`config.mk`:
```
export PLATFORM = ihp-sg13g2
export DESIGN_NAME = dcache_ctrl_flat
export DESIGN_NICKNAME = d
export VERILOG_FILES = /design/src/rtl/dcache_if.sv /design/src/rtl/dcache_ctrl.sv /design/src/flat_wrapper.sv
export SDC_FILE = /design/constraint.sdc
export NUM_CORES = 1
export LEC_CHECK = 0
export ABC_AREA = 1
export BUFFER_PORTS_ARGS = -buffer_cell sg13g2_buf_2
export CAP_MARGIN = 15
export CELL_PAD_IN_SITES_DETAIL_PLACEMENT = 1
export CELL_PAD_IN_SITES_GLOBAL_PLACEMENT = 2
export CORE_UTILIZATION = 30
export DETAILED_ROUTE_END_ITERATION = 6
export PLACE_DENSITY = 0.71
export SLEW_MARGIN = 20
export SYNTH_ARGS = -nofsm -noshare
export SYNTH_HDL_FRONTEND = slang
export SYNTH_SLANG_ARGS = --single-unit
export TNS_END_PERCENT = 1
```
`constraint.sdc`:
```
create_clock -name clk -period 2.25 [get_ports clk]
set_input_delay 0.225 -clock clk [delete_from_list [all_inputs] [get_ports clk]]
set_output_delay 0.225 -clock clk [all_outputs]
set_load 0.02 [all_outputs]
```
`src/rtl/dcache_if.sv`:
```
// Bus bundle between the memory-stage requester, the data cache and the line-wide memory port.
interface dcache_if;
  logic         rd_en;
  logic         wr_en;
  logic         byte_en;
  logic [31:0]  addr;
  logic [31:0]  wdata;
  logic [31:0]  rdata;
  logic         dhit;
  logic         mem_req;
  logic         mem_we;
  logic [31:0]  mem_addr;
  logic [127:0] mem_wdata;
  logic [127:0] mem_rdata;
  logic         mem_ack;

  modport master (
    output rd_en, wr_en, byte_en, addr, wdata, mem_rdata, mem_ack,
    input  rdata, dhit, mem_req, mem_we, mem_addr, mem_wdata
  );

  modport slave (
    input  rd_en, wr_en, byte_en, addr, wdata, mem_rdata, mem_ack,
    output rdata, dhit, mem_req, mem_we, mem_addr, mem_wdata
  );
endinterface

```
`src/rtl/dcache_ctrl.sv`:
```
// Direct-mapped, write-back, write-allocate data cache controller with 16-byte lines.
// Misses stall the pipeline through dhit while the line is written back and/or filled.
module dcache_ctrl #(
  parameter int unsigned LINES = 4
) (
  input logic     clk,
  input logic     reset,
  dcache_if.slave bus
);

  localparam int unsigned IDX_W = $clog2(LINES);
  localparam int unsigned TAG_W = 28 - IDX_W;

  typedef enum logic [1:0] {IDLE, WBACK, FILL} stateT;

  stateT        state, stateNext;
  logic [LINES-1:0] valid, dirty;
  logic [TAG_W-1:0] tagMem [LINES];
  logic [127:0]     dataMem [LINES];

  logic         memReq, memReqNext;
  logic         memWe, memWeNext;
  logic [31:0]  memAddr, memAddrNext;
  logic [127:0] memWdata, memWdataNext;

  logic [IDX_W-1:0] idx;
  logic [TAG_W-1:0] tagIn;
  logic [1:0]       wordSel;
  logic             access, hit, fillWe, storeWe;
  logic [31:0]      curWord, storeWord, fillAddr, victimAddr;

  assign idx        = bus.addr[4 +: IDX_W];
  assign tagIn      = bus.addr[31 -: TAG_W];
  assign wordSel    = bus.addr[3:2];
  assign access     = bus.rd_en | bus.wr_en;
  assign hit        = access & valid[idx] & (tagMem[idx] == tagIn);
  assign fillAddr   = {bus.addr[31:4], 4'h0};
  assign victimAddr = {tagMem[idx], idx, 4'h0};
  assign curWord    = dataMem[idx][{wordSel, 5'b0} +: 32];
  assign fillWe     = (state == FILL) & bus.mem_ack;
  assign storeWe    = (state == IDLE) & bus.wr_en & hit;

  assign bus.dhit      = ~access | ((state == IDLE) & hit);
  assign bus.rdata     = curWord;
  assign bus.mem_req   = memReq;
  assign bus.mem_we    = memWe;
  assign bus.mem_addr  = memAddr;
  assign bus.mem_wdata = memWdata;

  // Byte stores land in a big-endian lane: offset 0 is the most significant byte.
  always_comb begin
    storeWord = bus.wdata;
    if (bus.byte_en) begin
      storeWord = curWord;
      storeWord[{~bus.addr[1:0], 3'b0} +: 8] = bus.wdata[7:0];
    end
  end

  always_ff @(posedge clk or negedge reset) begin
    if (!reset) begin
      state    <= IDLE;
      memReq   <= 1'b0;
      memWe    <= 1'b0;
      memAddr  <= 32'h0;
      memWdata <= 128'h0;
    end else begin
      state    <= stateNext;
      memReq   <= memReqNext;
      memWe    <= memWeNext;
      memAddr  <= memAddrNext;
      memWdata <= memWdataNext;
    end
  end

  // Memory request outputs are computed one cycle ahead so they leave the block registered.
  always_comb begin
    stateNext    = state;
    memReqNext   = memReq;
    memWeNext    = memWe;
    memAddrNext  = memAddr;
    memWdataNext = memWdata;
    case (state)
      IDLE: begin
        if (access && !hit) begin
          memReqNext = 1'b1;
          if (valid[idx] && dirty[idx]) begin
            stateNext    = WBACK;
            memWeNext    = 1'b1;
            memAddrNext  = victimAddr;
            memWdataNext = dataMem[idx];
          end else begin
            stateNext   = FILL;
            memWeNext   = 1'b0;
            memAddrNext = fillAddr;
          end
        end
      end
      WBACK: begin
        if (bus.mem_ack) begin
          stateNext   = FILL;
          memWeNext   = 1'b0;
          memAddrNext = fillAddr;
        end
      end
      FILL: begin
        if (bus.mem_ack) begin
          stateNext  = IDLE;
          memReqNext = 1'b0;
          memWeNext  = 1'b0;
        end
      end
      default: begin
        stateNext  = IDLE;
        memReqNext = 1'b0;
        memWeNext  = 1'b0;
      end
    endcase
  end

  always_ff @(posedge clk or negedge reset) begin
    if (!reset) begin
      valid <= '0;
      dirty <= '0;
    end else if (fillWe) begin
      valid[idx] <= 1'b1;
      dirty[idx] <= 1'b0;
    end else if (storeWe) begin
      dirty[idx] <= 1'b1;
    end
  end

  // Tag and data arrays carry no reset; valid bits qualify their contents.
  always_ff @(posedge clk) begin
    if (fillWe) begin
      tagMem[idx]  <= tagIn;
      dataMem[idx] <= bus.mem_rdata;
    end else if (storeWe) begin
      dataMem[idx][{wordSel, 5'b0} +: 32] <= storeWord;
    end
  end

endmodule

```
`src/flat_wrapper.sv`:
```
// flat-port wrapper written by rule: the top's interface ports become plain ports
module dcache_ctrl_flat 
#(
  parameter int unsigned LINES = 4
)
  (clk, reset, bus_rd_en, bus_wr_en, bus_byte_en, bus_addr, bus_wdata, bus_mem_rdata, bus_mem_ack, bus_rdata, bus_dhit, bus_mem_req, bus_mem_we, bus_mem_addr, bus_mem_wdata);
  dcache_if bus_i ();
  input logic clk;
  input logic reset;
  input wire logic [$bits(bus_i.rd_en)-1:0] bus_rd_en;
  input wire logic [$bits(bus_i.wr_en)-1:0] bus_wr_en;
  input wire logic [$bits(bus_i.byte_en)-1:0] bus_byte_en;
  input wire logic [$bits(bus_i.addr)-1:0] bus_addr;
  input wire logic [$bits(bus_i.wdata)-1:0] bus_wdata;
  input wire logic [$bits(bus_i.mem_rdata)-1:0] bus_mem_rdata;
  input wire logic [$bits(bus_i.mem_ack)-1:0] bus_mem_ack;
  output wire logic [$bits(bus_i.rdata)-1:0] bus_rdata;
  output wire logic [$bits(bus_i.dhit)-1:0] bus_dhit;
  output wire logic [$bits(bus_i.mem_req)-1:0] bus_mem_req;
  output wire logic [$bits(bus_i.mem_we)-1:0] bus_mem_we;
  output wire logic [$bits(bus_i.mem_addr)-1:0] bus_mem_addr;
  output wire logic [$bits(bus_i.mem_wdata)-1:0] bus_mem_wdata;
  assign bus_i.rd_en = bus_rd_en;
  assign bus_i.wr_en = bus_wr_en;
  assign bus_i.byte_en = bus_byte_en;
  assign bus_i.addr = bus_addr;
  assign bus_i.wdata = bus_wdata;
  assign bus_i.mem_rdata = bus_mem_rdata;
  assign bus_i.mem_ack = bus_mem_ack;
  assign bus_rdata = bus_i.rdata;
  assign bus_dhit = bus_i.dhit;
  assign bus_mem_req = bus_i.mem_req;
  assign bus_mem_we = bus_i.mem_we;
  assign bus_mem_addr = bus_i.mem_addr;
  assign bus_mem_wdata = bus_i.mem_wdata;
  dcache_ctrl #(.LINES(LINES)) u_core (.clk(clk), .reset(reset), .bus(bus_i));
endmodule
```
Word-level counts from Yosys, hierarchy flattened

Memory sizes are Yosys's and may differ from the RTL's.
Index checks and enable logic that the tools add are counted.

Shift operators: 5
Reductions and logical operators: 13
Magnitude comparators: 2
Mux-type cells: 158
Add/sub/neg operators: 2
Eq/ne operators: 7
Bitwise gates (word level): 143

Operators with widths:

| kind                       | count |
|---|---|
| $mux W1                    | 139 |
| $or A1 B1 Y1               | 130 |
| $mux W128                  | 1 |
| $mux W32                   | 4 |
| $shift A32 B9 Y128 const A | 1 |
| $shiftx A128 B8 Y32        | 1 |
| $shiftx A32 B9 Y128        | 1 |
| $pmux W32 S2               | 1 |
| $bwmux W32                 | 1 |
| $shift A8 B7 Y32 const A   | 1 |
| $shiftx A8 B7 Y32          | 1 |
| $eq A26 B26 Y1             | 1 |
| $reduce_and A3 Y1          | 4 |
| $neg A7 Y9                 | 1 |
| $mux W2                    | 4 |
| $mux W4                    | 2 |
| $or A4 B4 Y4               | 2 |
| $neg A5 Y7                 | 1 |
| $and A1 B1 Y1              | 6 |
| $ne A2 B2 Y1 const B       | 3 |
| $pmux W2 S3                | 1 |
| $and A4 B4 Y4              | 1 |
| $bmux W1 S2                | 2 |
| $not A4 Y4                 | 1 |
| other kinds (16)           | 20 |

Output and inout bits: 195
Logic and storage cells: 339
Input port bits: 198
Memories: 2
Bits in registers: 172
Bits in writable memories: 616

Memories:

| memory         | words | bits a word | read ports | clocked after Yosys merged registers in | wr ports | RTL line          | source |
|---|---|---|---|---|---|---|---|
| u_core.dataMem | 4     | 128         | 1          | 0                                       | 1        | dcache_ctrl.sv:19 | `logic [127:0] dataMem [LINES];` |
| u_core.tagMem  | 4     | 26          | 1          | 0                                       | 1        | dcache_ctrl.sv:18 | `logic [TAG_W-1:0] tagMem [LINES];` |

Depth between registers and ports, before layout

Gate-level depths: netlist (run 1).

Depth after elaboration: 9
Depth in mapped cells: 23
Mapped depth without buffers: 18

Least setup slack after synthesis (run 1)

OpenSTA, ideal clock, no wires.

Path type: input to register
From: input bus_addr[5]
To: memory u_core.dataMem[0][14]
Setup slack: 0.468 ns
Required time: 2.131 ns
Cell stages on the path: 21
Library setup time: 0.119 ns
Buffers on the path: 6
Arrival time: 1.663 ns
Path through: buf_16 -> buf_16 -> nand2_2 -> buf_16 -> nor2b_2 -> nor2_2 -> nand2_2 -> xnor2_1 -> nor2_2 -> nand2_2 -> nor2_2 -> nand2_2 -> nor2_2 -> nand4_1 -> buf_4 -> nand2_2 -> nand2_2 -> buf_8 -> buf_16 -> nand2_2 -> nand2_2

Word-level cells in the longest chain between the ends: 9
Elaborated cells between the ends (all ways): 17
Classes of those cells: eq/ne: 1; shift: 2; mux: 8; bitwise: 4; memory: 2

Ends and longest elaborated chain:

| item                                                                    | RTL line           | source |
|---|---|---|
| start: declaration                                                      | flat_wrapper.sv:13 | `input wire logic [$bits(bus_i.addr)-1:0] bus_addr;` |
| parallel branches: the longest is 9 deep, another holds $mem_v2 Z4 W128 | -                  |  |
| end: declaration                                                        | dcache_ctrl.sv:19  |  |

Several ways; the timed one is not identified. The select of a mux whose other input is x is not followed.

Worst setup path in the final report (run 1)

From: memory u_core.tagMem[1][0] (netlist bit)
To: register u_core.memAddr[6] (netlist: u_core.bus.mem_addr[6])

Word-level cells in the longest chain between the ends: 7
Elaborated cells between the ends (all ways): 10
Classes of those cells: eq/ne: 2; mux: 3; bitwise: 1; reduce/logical: 3; memory: 1

Ends and longest elaborated chain:

| item                        | RTL line          | source |
|---|---|---|
| start: declaration          | dcache_ctrl.sv:18 |  |
| $mem_v2 Z4 W26 *            | -                 |  |
| $eq A26 B26 Y1              | dcache_ctrl.sv:36 | `assign hit = access & valid[idx] & (tagMem[idx] == tagIn);` |
| $and A1 B1 Y1               | dcache_ctrl.sv:36 |  |
| $logic_not A1 Y1            | dcache_ctrl.sv:84 | `if (access && !hit) begin` |
| $logic_and A1 B1 Y1         | dcache_ctrl.sv:84 |  |
| $ne A2 B2 Y1 (no line)      | -                 |  |
| $reduce_and A3 Y1 (no line) | -                 |  |
| end signal: assignment      | dcache_ctrl.sv:70 | `memAddr <= memAddrNext;` |
| end: declaration            | dcache_ctrl.sv:23 | `logic [31:0] memAddr, memAddrNext;` |

Every way passes the cells marked *; elsewhere a longest branch is shown, timed or not. The select of a mux whose other input is x is not followed.
A chain may end at the register's enable or synchronous reset.

==> metrics, run 1 <==
hold slack=between 0.1 and 0.15 ns; Startpoint Class=flop; Die Y=roughly 550 µm; yosys warns=1; # Taps=0; Fin Clk Skew=around 0.021 ns; global-route usage over all layers=a little over a tenth; Inserted Clock Buffers=115; Post-Route Setup TNS=-0.0947 ns; Die Footprint=~310000 µm²; H-tree depth=4; sequential share of the synthesized area=between 40 and 50%; leading area contributor after synthesis=dfrbpq_1; nets@finish=about 7300; Final GP Congestion=approximately 0.55; final count of hold timing violations=0; clock root cell=buf_16; CP Class=flop to flop; Worst-Skew Late Latency=between 0.3 and 0.4 ns; actual slew at the worst max-slew pin=about 0.48 ns; Routed Antenna Nets=0; DP Worst Slack=-0.525 ns; CTS tree=built; row cnt=137; status=finished with violations; Area Growth Syn to Fin=27.9%; Setup Viol. Count Final=1; Mapped Cells=around 5100; Placed Instance Area=a little under 100000 µm²; first-pass GRT wire length=roughly 360 mm; DR iter-0 viols=~2000; Sink Count=783; clock-pin slew on the worst setup and hold paths=~0.03 ns; average cell area after synthesis=about 16 µm²; GRT Residual Overflow=0; slew margin rel.=80.9%; clock buffer depth=3; Tcrit/Tclk final=104%; critical path arrival=roughly 2.6 ns; Initial Utilization=between 30% and 40%; vias=just under 40000; Hold Crit Class=input port to flop; drt pass-1 iters=5; Filler cells=between 15000 and 20000; Leak Pwr=roughly 10000 nW; max-fanout violation count=1; Netlist cell types=34; FMAX=426 MHz; PortBufs=~390; Worst path slowest cell=dfrbpq_1; Worst Path Buf+Inv=24; Avg WL per Cell=about 37 µm; ratio of cells with drive above 1 in the final layout=around 34%; Worst Setup End Kind=flop; flops & latches, synth=783; ys flop type=dfrbpq_1; top cell family by delay on the critical path=buffers and inverters; antenna fix cells=0; wirelength, routed=260 mm; DP Wirelength=between 200 and 250 mm; top post-synthesis cells by area=dfrbpq_1 47%, nand2_2 15%, nand2_1 11%, buf_8 3.4%, buf_16 3.2%; failing checks=max-fanout violations, negative setup slack; critical path fanouts, max=2; post-route cell area=around 100000 µm²; unrepaired setup endpoints after global routing=yes; DRC viols=0; total design power=roughly 48 mW; Critical Path Most Common Cell=buf_1; Final Slew Violations=0; vias in the first global route=42300; I/O Pins=about 390; CP max stage delay=about 0.19 ns; DR vias/cell=roughly 5.5; # Max-Cap Violations=0; pwr dens=between 400 and 500 nW/µm²; core box area=roughly 270000 µm²; initial antenna violation count=2; Worst EP required=2.51 ns; pin count of the biggest net entering global routing=17; cell area after synthesis=just over 80000 µm²; Peak supply drop=22.8 mV; worst setup slack after layout=-0.0947 ns; Yosys top cell area share=a little under half; Tmin final=between 2 and 2.5 ns; die width=around 550 µm
what timing repair did:
item,in CTS,in global routing
hold buffers,16,0
pin swaps,4,22
setup buffers,1,29
gates resized for setup,24,65
endpoints found under the setup margin,92,618
hold endpoints to repair,34,0
synthesized netlist by cell type, drive strengths merged, types with 55 or more instances:
| cell type | n |
|---|---|
| nand3 | 83 |
| dfrbpq | 783 |
| inv | 206 |
| nor2b | 72 |
| nand4 | 132 |
| o21ai | 246 |
| nor2 | 381 |
| buf | 375 |
| a22oi | 144 |
| nand2 | 2401 |
| and2 | 55 |
| a21oi | 214 |
metrics by stage:
step | std cells | util, %
after floorplan | 5759 | -
after global placement | 6933 | 36.0
after detailed placement | 6934 | 36.0
after CTS | 7081 | 38.3
after global routing | 7110 | 38.6
final | 7110 | 38.6
worst register-to-register path: cells and delay by family, from the launching register on:
kind                   cells  stage delay (ns)
AO/OA/AOI/OAI              2             0.24
buffers and inverters     24             1.62
flip-flops                 1             0.19
AND/OR/NAND/NOR            3             0.18
report_power, final:
part | total (mW) | switching, mW | internal (mW)
Combinational | 9.79 | 5.35 | 4.44
Sequential | 25.8 | 1.68 | 24.1
Clock | 12.9 | 4.60 | 8.31
Total | 48.5 | 11.6 | 36.8
registers in the layout (all words and copies together), names as in the netlist:
signal                count
u_core.bus.mem_addr      28
u_core.bus.mem_req        1
u_core.bus.mem_wdata    128
u_core.dataMem          512
u_core.dirty              4
u_core.state              2
u_core.tagMem           104
u_core.valid              4
kinds of logic (layout without fill, tap and decap cells):
family	count (synthesis)	in the layout	synth area share, %
AND/OR/NAND/NOR	3152	3152	34.7
flip-flops	783	783	47.4
AO/OA/AOI/OAI	612	612	7.33
buffers and inverters	581	1932	10.4
XOR/XNOR	11	11	0.197
other	2	620	0.0179
worst paths after layout:
| path | startpoint | endpoint | depth (start not counted) | slack [ns] |
|---|---|---|---|---|
| max reg2reg | u_core.tagMem[1][0]$_DFFE_PP_ | u_core.bus.mem_addr[6]$_DFFE_PN0P_ | 29 | -0.09 |
| max in group asynchronous | reset | u_core.bus.mem_wdata[107]$_DFFE_PN0P_ | 5 | 1.04 |
| max | u_core.tagMem[1][0]$_DFFE_PP_ | u_core.bus.mem_addr[6]$_DFFE_PN0P_ | 29 | -0.09 |
| min | bus_addr[30] | u_core.bus.mem_addr[30]$_DFFE_PN0P_ | 3 | 0.13 |
| min in group asynchronous | reset | u_core.bus.mem_addr[18]$_DFFE_PN0P_ | 2 | 0.48 |
| min reg2reg | u_core.bus.mem_wdata[85]$_DFFE_PN0P_ | u_core.bus.mem_wdata[85]$_DFFE_PN0P_ | 2 | 0.29 |
layer usage:
metal	global-route usage, %	up-vias	routed length (µm)
Metal1	-	20300	-
Metal2	24.8	18300	133000
Metal3	17.9	603	119000
Metal4	0.498	18	7520
Metal5	0.109	-	756
layout by cell type, fill, tap and decap left out, types with 11 or more instances in the layout:
master / n
a22oi_1: 144
buf_8: 233
a21oi_1: 196
nor2_2: 56
o21ai_1: 246
buf_2: 545
buf_1: 583
dfrbpq_1: 780
tiehi: 616
a21oi_2: 18
nand3_1: 83
nand2_2: 1172
nand2_1: 1229
nand4_1: 132
nor2_1: 325
and2_1: 55
inv_1: 202
dlygate4sd3_1: 16
buf_4: 181
xnor2_1: 11
buf_16: 167
nor2b_1: 62
area by class of cell:
cell class | instances | area [µm²] | share of cell area [%]
flip-flops and latches | 783 | 38400 | 37.0
repair buffers | 1596 | 19300 | 18.6
clock inverters | 1 | 5.44 | 0.00525
multi-input cells | 3775 | 34400 | 33.3
inverters | 206 | 1140 | 1.11
clock buffers | 129 | 5850 | 5.65
tie cells | 620 | 4500 | 4.34
Note: power is estimated with default switching activity, not from simulation.
==> inputs of run 2 (changes only) <==
PLACE_DENSITY = 0.63   (was 0.71)
==> run 2 against run 1 <==
Effect of this change:
- the flow finishes with violations (max-fanout violations)
- sequential share of layout area shrank 0.058 points
- power barely moved
- first-iteration DRC count down 5.0%
- clock skew about the same
- non-clock buffer count is 12 lower
- critical path type is now input port to flop
==> metrics, run 2 (synthesis results as in run 1) <==
critical path fanouts, max=8 (was 2); Final Slew Violations=0 (unchanged); Tcrit/Tclk final=98.9% (was 104%); crit path cell chain=buf_4 -> buf_1 -> nand2_2 -> buf_4 -> nor2b_1 -> nor2_2 -> nand3_1 -> buf_1 -> nand2_2 -> nor2_2 -> nand2_1 -> nor2_2 -> nand2_2 -> nor3_2 -> buf_8 -> buf_16 -> buf_16 -> buf_8 -> buf_8 -> nand4_1 -> nand2_2 -> nand2_1 -> nand2_2; clock-pin slew on the worst setup and hold paths=0.03 ns (about the same); Filler cells=19100 (about the same); Area Growth Syn to Fin=28.1% (was 27.9%); Worst-Skew Late Latency=0.39 ns (about the same); Avg WL per Cell=37.4 µm (was 36.6 µm); global-route usage over all layers=10.9% (was 10.7%); critical path arrival=2.49 ns (was 2.61 ns); first-pass GRT wire length=370 mm (was 363 mm); Worst Reg-to-Reg Cells=19 (was 29); row cnt=137 (unchanged); Worst EP required=2.51 ns (about the same); drt pass-1 iters=5 (unchanged); GRT Residual Overflow=0 (unchanged); Critical Path Most Common Cell=nand2_2 (was buf_1); Worst Path Buf+Inv=9 (was 24); Initial Utilization=30.1% (unchanged); antenna fix cells=0 (unchanged); clock buffer depth=3 (unchanged); Sw Ratio=24.0% (about the same); Reg with most FFs=u_core.dataMem (unchanged); commonest non-fill, non-tap cells in the layout=1226 x nand2_1, 1175 x nand2_2, 774 x dfrbpq_1, 616 x tiehi, 553 x buf_2 (was 1229 x nand2_1, 1172 x nand2_2, 780 x dfrbpq_1, 616 x tiehi, 583 x buf_1); die width=555 µm (unchanged); top cell family by delay on the critical path=simple AND/OR/NAND/NOR gates (was buffers and inverters); CP Class=input port to flop (was flop to flop); Reg power frac=53.2% (about the same); worst setup slack after layout=0.0254 ns (was -0.0947 ns); ratio of cells with drive above 1 in the final layout=34.4% (was 33.7%); Fin Clk Skew=0.0215 ns (was 0.0212 ns); Hold Crit Class=input port to flop (unchanged); Sink Count=783 (unchanged); Inserted Clock Buffers=115 (unchanged); hold slack=0.144 ns (was 0.128 ns); DP Wirelength=220 mm (was 216 mm); vias=39100 (was 39200); max-fanout violation count=1 (unchanged); CTS tree=built (unchanged); Inst Count DP=6913 (was 6934); core box area=269000 µm² (unchanged); pwr dens=467 nW/µm² (was 468 nW/µm²); most common cell after layout, fill and taps aside=nand2_1 (unchanged); final count of hold timing violations=0 (unchanged); Tmin final=2.22 ns (was 2.34 ns); vias in the first global route=42300 (about the same); Setup Viol. Count Final=0 (was 1); I/O Pins=393 (unchanged); unrepaired setup endpoints after global routing=yes (unchanged); Clock Power Share=26.7% (was 26.6%); Metal2 usage=25.2% (was 24.8%); Peak supply drop=15.1 mV (was 22.8 mV); DR vias/cell=5.51 (was 5.52); actual slew at the worst max-slew pin=0.420 ns (was 0.478 ns); post-route insts no fill=7098 (was 7110); Worst path slowest cell=nand4_1 (was dfrbpq_1); wirelength, routed=266 mm (was 260 mm); H-tree depth=4 (unchanged); Leak Pwr=10500 nW (was 10400 nW); DR iter-0 viols=1881 (was 1981); Critical R2R Capture=u_core.dataMem[2][20]$_DFFE_PP_ (was u_core.bus.mem_addr[6]$_DFFE_PN0P_); FMAX=450 MHz (was 426 MHz); global-route layer with the greatest usage=Metal2 (unchanged); PortBufs=388 (unchanged); Combinational Power Share=20.2% (about the same); failing checks=max-fanout violations (was max-fanout violations, negative setup slack); DRC viols=0 (unchanged); Startpoint Class=input port (was flop); status=finished with violations (unchanged); # Max-Cap Violations=0 (unchanged); R2R Path Start=u_core.tagMem[3][21]$_DFFE_PP_ (was u_core.tagMem[1][0]$_DFFE_PP_); Die Footprint=308000 µm² (unchanged); DP Worst Slack=-0.646 ns (was -0.525 ns); Worst Setup End Kind=flop (unchanged); routing usage on Metal3=18.6% (was 17.9%); clock root cell=buf_16 (unchanged); WHS Path Cells=5 (was 3); # Taps=0 (unchanged); Die Y=555 µm (unchanged); slew margin rel.=83.2% (was 80.9%); initial antenna violation count=4 (was 2); Final GP Congestion=0.540 (was 0.551); pin count of the biggest net entering global routing=17 (unchanged); internal power=36.9 mW (was 36.8 mW); CP max stage delay=0.31 ns (was 0.19 ns); r2r setup slk=0.05 ns (was -0.09 ns); Metal4 Track Usage GR=0.449% (was 0.498%); Sw Pwr=11.6 mW (about the same); min-delay src=bus_mem_rdata[60] (was bus_addr[30]); nets@finish=7283 (was 7295); Largest register FFs=512 (unchanged); Routed Antenna Nets=0 (unchanged); hold endpoint=u_core.dataMem[0][60]$_DFFE_PP_ (was u_core.bus.mem_addr[30]$_DFFE_PN0P_); total design power=48.5 mW (about the same)
==> run 2: cell types whose count changed in the layout (fill, tap and decap cells not counted), sizes merged <==
cell         change
buf             -22
dlygate4sd3     +10
==> run 2: power groups by stage <==
stage / Sequential (mW) / Combinational (mW) / Clock [mW]
detailed placement: 25.9 / 9.68 / 0
finish: 25.8 / 9.78 / 12.9
global route: 26.1 / 10.8 / 13.6
CTS: 25.8 / 9.79 / 13.1
floorplan: 25.5 / 5.62 / 0
global placement: 25.9 / 9.53 / 0
==> run 2: worst reg2reg max path: cells and delay by family (launching register included) <==
| kind | cells | stage delay (ns) |
|---|---|---|
| flip-flops | 1 | 0.19 |
| AO/OA/AOI/OAI | 1 | 0.14 |
| buffers and inverters | 7 | 0.62 |
| AND/OR/NAND/NOR | 11 | 1.13 |
==> run 2: layout make-up <==
type	instances	area, µm²	share of cell area (%)
clock buffer	129	5850	5.64
clock inverter	1	5.44	0.00524
inverter	206	1150	1.11
multi-input combinational	3775	34500	33.3
sequential	783	38400	37.0
tie	620	4500	4.34
timing repair buffer	1584	19400	18.7
==> run 2: repair_timing <==
item                                    CTS  global route
endpoints found under the setup margin  123           500
pin swaps                                10            51
hold buffers                             26             0
gates resized for setup                  31           119
setup buffers                             7            23
endpoints found under the hold margin    80             0
==> run 2: per-stage QoR <==
step / util [%] / area, µm² / setup TNS (ns)
final: 38.6 / 104000 / 0
after global routing: 38.6 / 104000 / -3.80
after CTS: 38.3 / 103000 / -0.160
after floorplan: - / 85500 / 0
after detailed placement: 35.9 / 96500 / -239.47
after global placement: 35.9 / 96500 / -206.70
==> run 2: worst max-delay path by stage <==
stage / end / cells after the start / from
final: u_core.dataMem[2][20]$_DFFE_PP_ / 23 / bus_addr[4]
after global routing: u_core.dataMem[3][43]$_DFFE_PP_ / 18 / u_core.valid[1]$_DFFE_PN0P_
after CTS: bus_dhit / 13 / u_core.tagMem[1][20]$_DFFE_PP_
after detailed placement: u_core.dataMem[1][77]$_DFFE_PP_ / 21 / bus_addr[5]
after global placement: u_core.dataMem[3][92]$_DFFE_PP_ / 18 / bus_addr[5]
after floorplan: u_core.dataMem[0][14]$_DFFE_PP_ / 21 / bus_addr[5]
==> run 2: layer usage <==
layer / vias to the layer above / wire length, µm
Metal4: 13 / 7610
Metal5: - / 136
Metal1: 20200 / -
Metal3: 573 / 124000
Metal2: 18300 / 134000
==> inputs of run 3 (changes only) <==
MAX_ROUTING_LAYER = Metal4   (was unset)
==> run 3 against run 2 <==
Effect of this change:
- the flow still finishes with violations (max-fanout violations)
- non-clock buffer count shrank 7
- fmax rose by 1.4%
- clock skew decreased by 0.0064 ns
- critical path depth fell by 7
- final cell count about the same
- power about the same
- routed wire length hardly changed
- worst hold slack gained 0.0094 ns
- first-iteration DRC count rose by 5.3%
- global-route usage grew 4.1 points
- register-to-register slack gained 0.04 ns
==> metrics, run 3 (synthesis results as in run 1) <==
DR vias/cell=5.49 (was 5.51); failing checks=max-fanout violations (unchanged); Reg with most FFs=u_core.dataMem (unchanged); clock root cell=buf_16 (unchanged); Tmin final=2.19 ns (was 2.22 ns); Filler cells=19100 (about the same); initial antenna violation count=3 (was 4); max-fanout violation count=1 (unchanged); Worst Setup End Kind=primary output (was flop); I/O Pins=393 (unchanged); row cnt=137 (unchanged); Hold Crit Class=input port to flop (unchanged); slew margin rel.=84.2% (was 83.2%); clock-pin slew on the worst setup and hold paths=0.03 ns (about the same); critical path fanouts, max=8 (unchanged); Setup Viol. Count Final=0 (unchanged); Area Growth Syn to Fin=28.0% (was 28.1%); WL Metal2=134 mm (about the same); Largest register FFs=512 (unchanged); H-tree depth=4 (unchanged); Inserted Clock Buffers=115 (unchanged); # Taps=0 (unchanged); Startpoint Class=input port (unchanged); Tcrit/Tclk final=97.5% (was 98.9%); drt pass-1 iters=5 (unchanged); most common cell after layout, fill and taps aside=nand2_1 (unchanged); Final Slew Violations=0 (unchanged); Routed Antenna Nets=0 (unchanged); pin count of the biggest net entering global routing=17 (unchanged); PortBufs=388 (unchanged); wirelength, routed=266 mm (about the same); DRC viols=0 (unchanged); post-route cell area=104000 µm² (about the same); first-pass GRT wire length=370 mm (about the same); CP Class=input port to primary output (was input port to flop); Fin Clk Skew=0.0151 ns (was 0.0215 ns); DP Worst Slack=-0.646 ns (unchanged); Peak supply drop=15.2 mV (was 15.1 mV); Worst-Skew Late Latency=0.39 ns (about the same); die width=555 µm (unchanged); Finished Core Util=38.6% (about the same); nets@finish=7276 (was 7283); final count of hold timing violations=0 (unchanged); CTS tree=built (unchanged); DR iter-0 viols=1981 (was 1881); vias=39000 (was 39100); worst setup slack after layout=0.0560 ns (was 0.0254 ns); Leak Pwr=10500 nW (about the same); clock buffer depth=3 (unchanged); global-route usage over all layers=15.0% (was 10.9%); Final GP Congestion=0.675 (was 0.540); actual slew at the worst max-slew pin=0.396 ns (was 0.420 ns); FMAX=456 MHz (was 450 MHz); Placed Instance Area=96500 µm² (unchanged); vias in the first global route=42600 (was 42300); Avg WL per Cell=37.5 µm (was 37.4 µm); ratio of cells with drive above 1 in the final layout=34.4% (about the same); Sink Count=783 (unchanged); Worst EP required=2.03 ns (was 2.51 ns); GRT Residual Overflow=0 (unchanged); status=finished with violations (unchanged); Die Footprint=308000 µm² (unchanged); pwr dens=468 nW/µm² (was 467 nW/µm²); routed wl Metal3=124 mm (about the same); unrepaired setup endpoints after global routing=yes (unchanged); DP Wirelength=220 mm (unchanged); # Max-Cap Violations=0 (unchanged); antenna fix cells=0 (unchanged); critical path arrival=1.97 ns (was 2.49 ns); Initial Utilization=30.1% (unchanged); Die Y=555 µm (unchanged); hold slack=0.153 ns (was 0.144 ns); Metal4 routed WL=7.72 mm (was 7.61 mm); core box area=269000 µm² (unchanged); commonest non-fill, non-tap cells in the layout=1229 x nand2_1, 1172 x nand2_2, 777 x dfrbpq_1, 616 x tiehi, 561 x buf_2 (was 1226 x nand2_1, 1175 x nand2_2, 774 x dfrbpq_1, 616 x tiehi, 553 x buf_2)
-- run 3: cell types whose count changed in the layout (fill, tap and decap cells not counted), moves of 3 or more --
| cell | before | now |
|---|---|---|
| buf_4 | 191 | 186 |
| nand2_2 | 1175 | 1172 |
| nor2_1 | 320 | 317 |
| buf_2 | 553 | 561 |
| nor2_2 | 61 | 64 |
| dfrbpq_2 | 9 | 6 |
| nand2_1 | 1226 | 1229 |
| buf_1 | 539 | 530 |
| dfrbpq_1 | 774 | 777 |
-- run 3: path summary, 6_finish.rpt --
path / startpoint / depth (start not counted) / slack [ns] / to
min in group asynchronous: reset / 1 / 0.28 / u_core.bus.mem_addr[9]$_DFFE_PN0P_
setup reg to reg: u_core.tagMem[3][21]$_DFFE_PP_ / 21 / 0.09 / u_core.dataMem[3][109]$_DFFE_PP_
max in group asynchronous: reset / 4 / 1.28 / u_core.bus.mem_wdata[101]$_DFFE_PN0P_
hold reg to reg: u_core.bus.mem_wdata[22]$_DFFE_PN0P_ / 2 / 0.28 / u_core.bus.mem_wdata[22]$_DFFE_PN0P_
setup / recovery: bus_addr[4] / 16 / 0.06 / bus_rdata[29]
hold / removal: bus_mem_rdata[42] / 5 / 0.15 / u_core.dataMem[3][42]$_DFFE_PP_
-- run 3: area by class of cell --
type	instances	area (µm²)	area share (%)
flip-flops and latches	783	38400	37.0
tie cells	620	4500	4.34
clock inverters	1	5.44	0.00525
clock buffers	129	5850	5.65
inverters	206	1150	1.11
multi-input cells	3775	34500	33.3
repair buffers	1577	19300	18.6
-- run 3: layer usage --
layer,share of wire (%),global-route usage (%)
Metal3,47,18.6
Metal4,2.9,0.482
Metal2,50,25.2
Metal5,0,-
-- run 3: timing repair --
item / CTS / global route
setup buffers: 7 / 14
resized for setup: 31 / 105
pin swaps: 10 / 44
setup endpoints to repair: 123 / 417
hold buffers: 26 / 1
hold endpoints to repair: 80 / 1
-- run 3: metrics by stage --
step                power (mW)  std cells  setup TNS, ns
detailed placement        35.6       6913        -239.47
CTS                       48.7       7076         -0.160
global route              50.4       7091          -3.69
global placement          35.4       6910        -206.70
finish                    48.5       7091              0
floorplan                 31.1       5759              0
-- run 3: report_power, final --
part	switching [mW]	total (mW)	internal, mW
clock	4.62	12.9	8.31
combinational	5.34	9.78	4.43
sequential	1.68	25.8	24.1
-- run 3: worst max-delay path, stage by stage --
cell	delay (ns)
buf_4	0.11
buf_1	0.14
nand2_2	0.17
buf_8	0.13
buf_8	0.10
buf_4	0.13
buf_2	0.11
o21ai_1	0.15
nor2b_1	0.08
nor2_1	0.07
a21oi_1	0.09
buf_2	0.13
buf_1	0.07
nand2_1	0.03
buf_4	0.11
buf_2	0.11
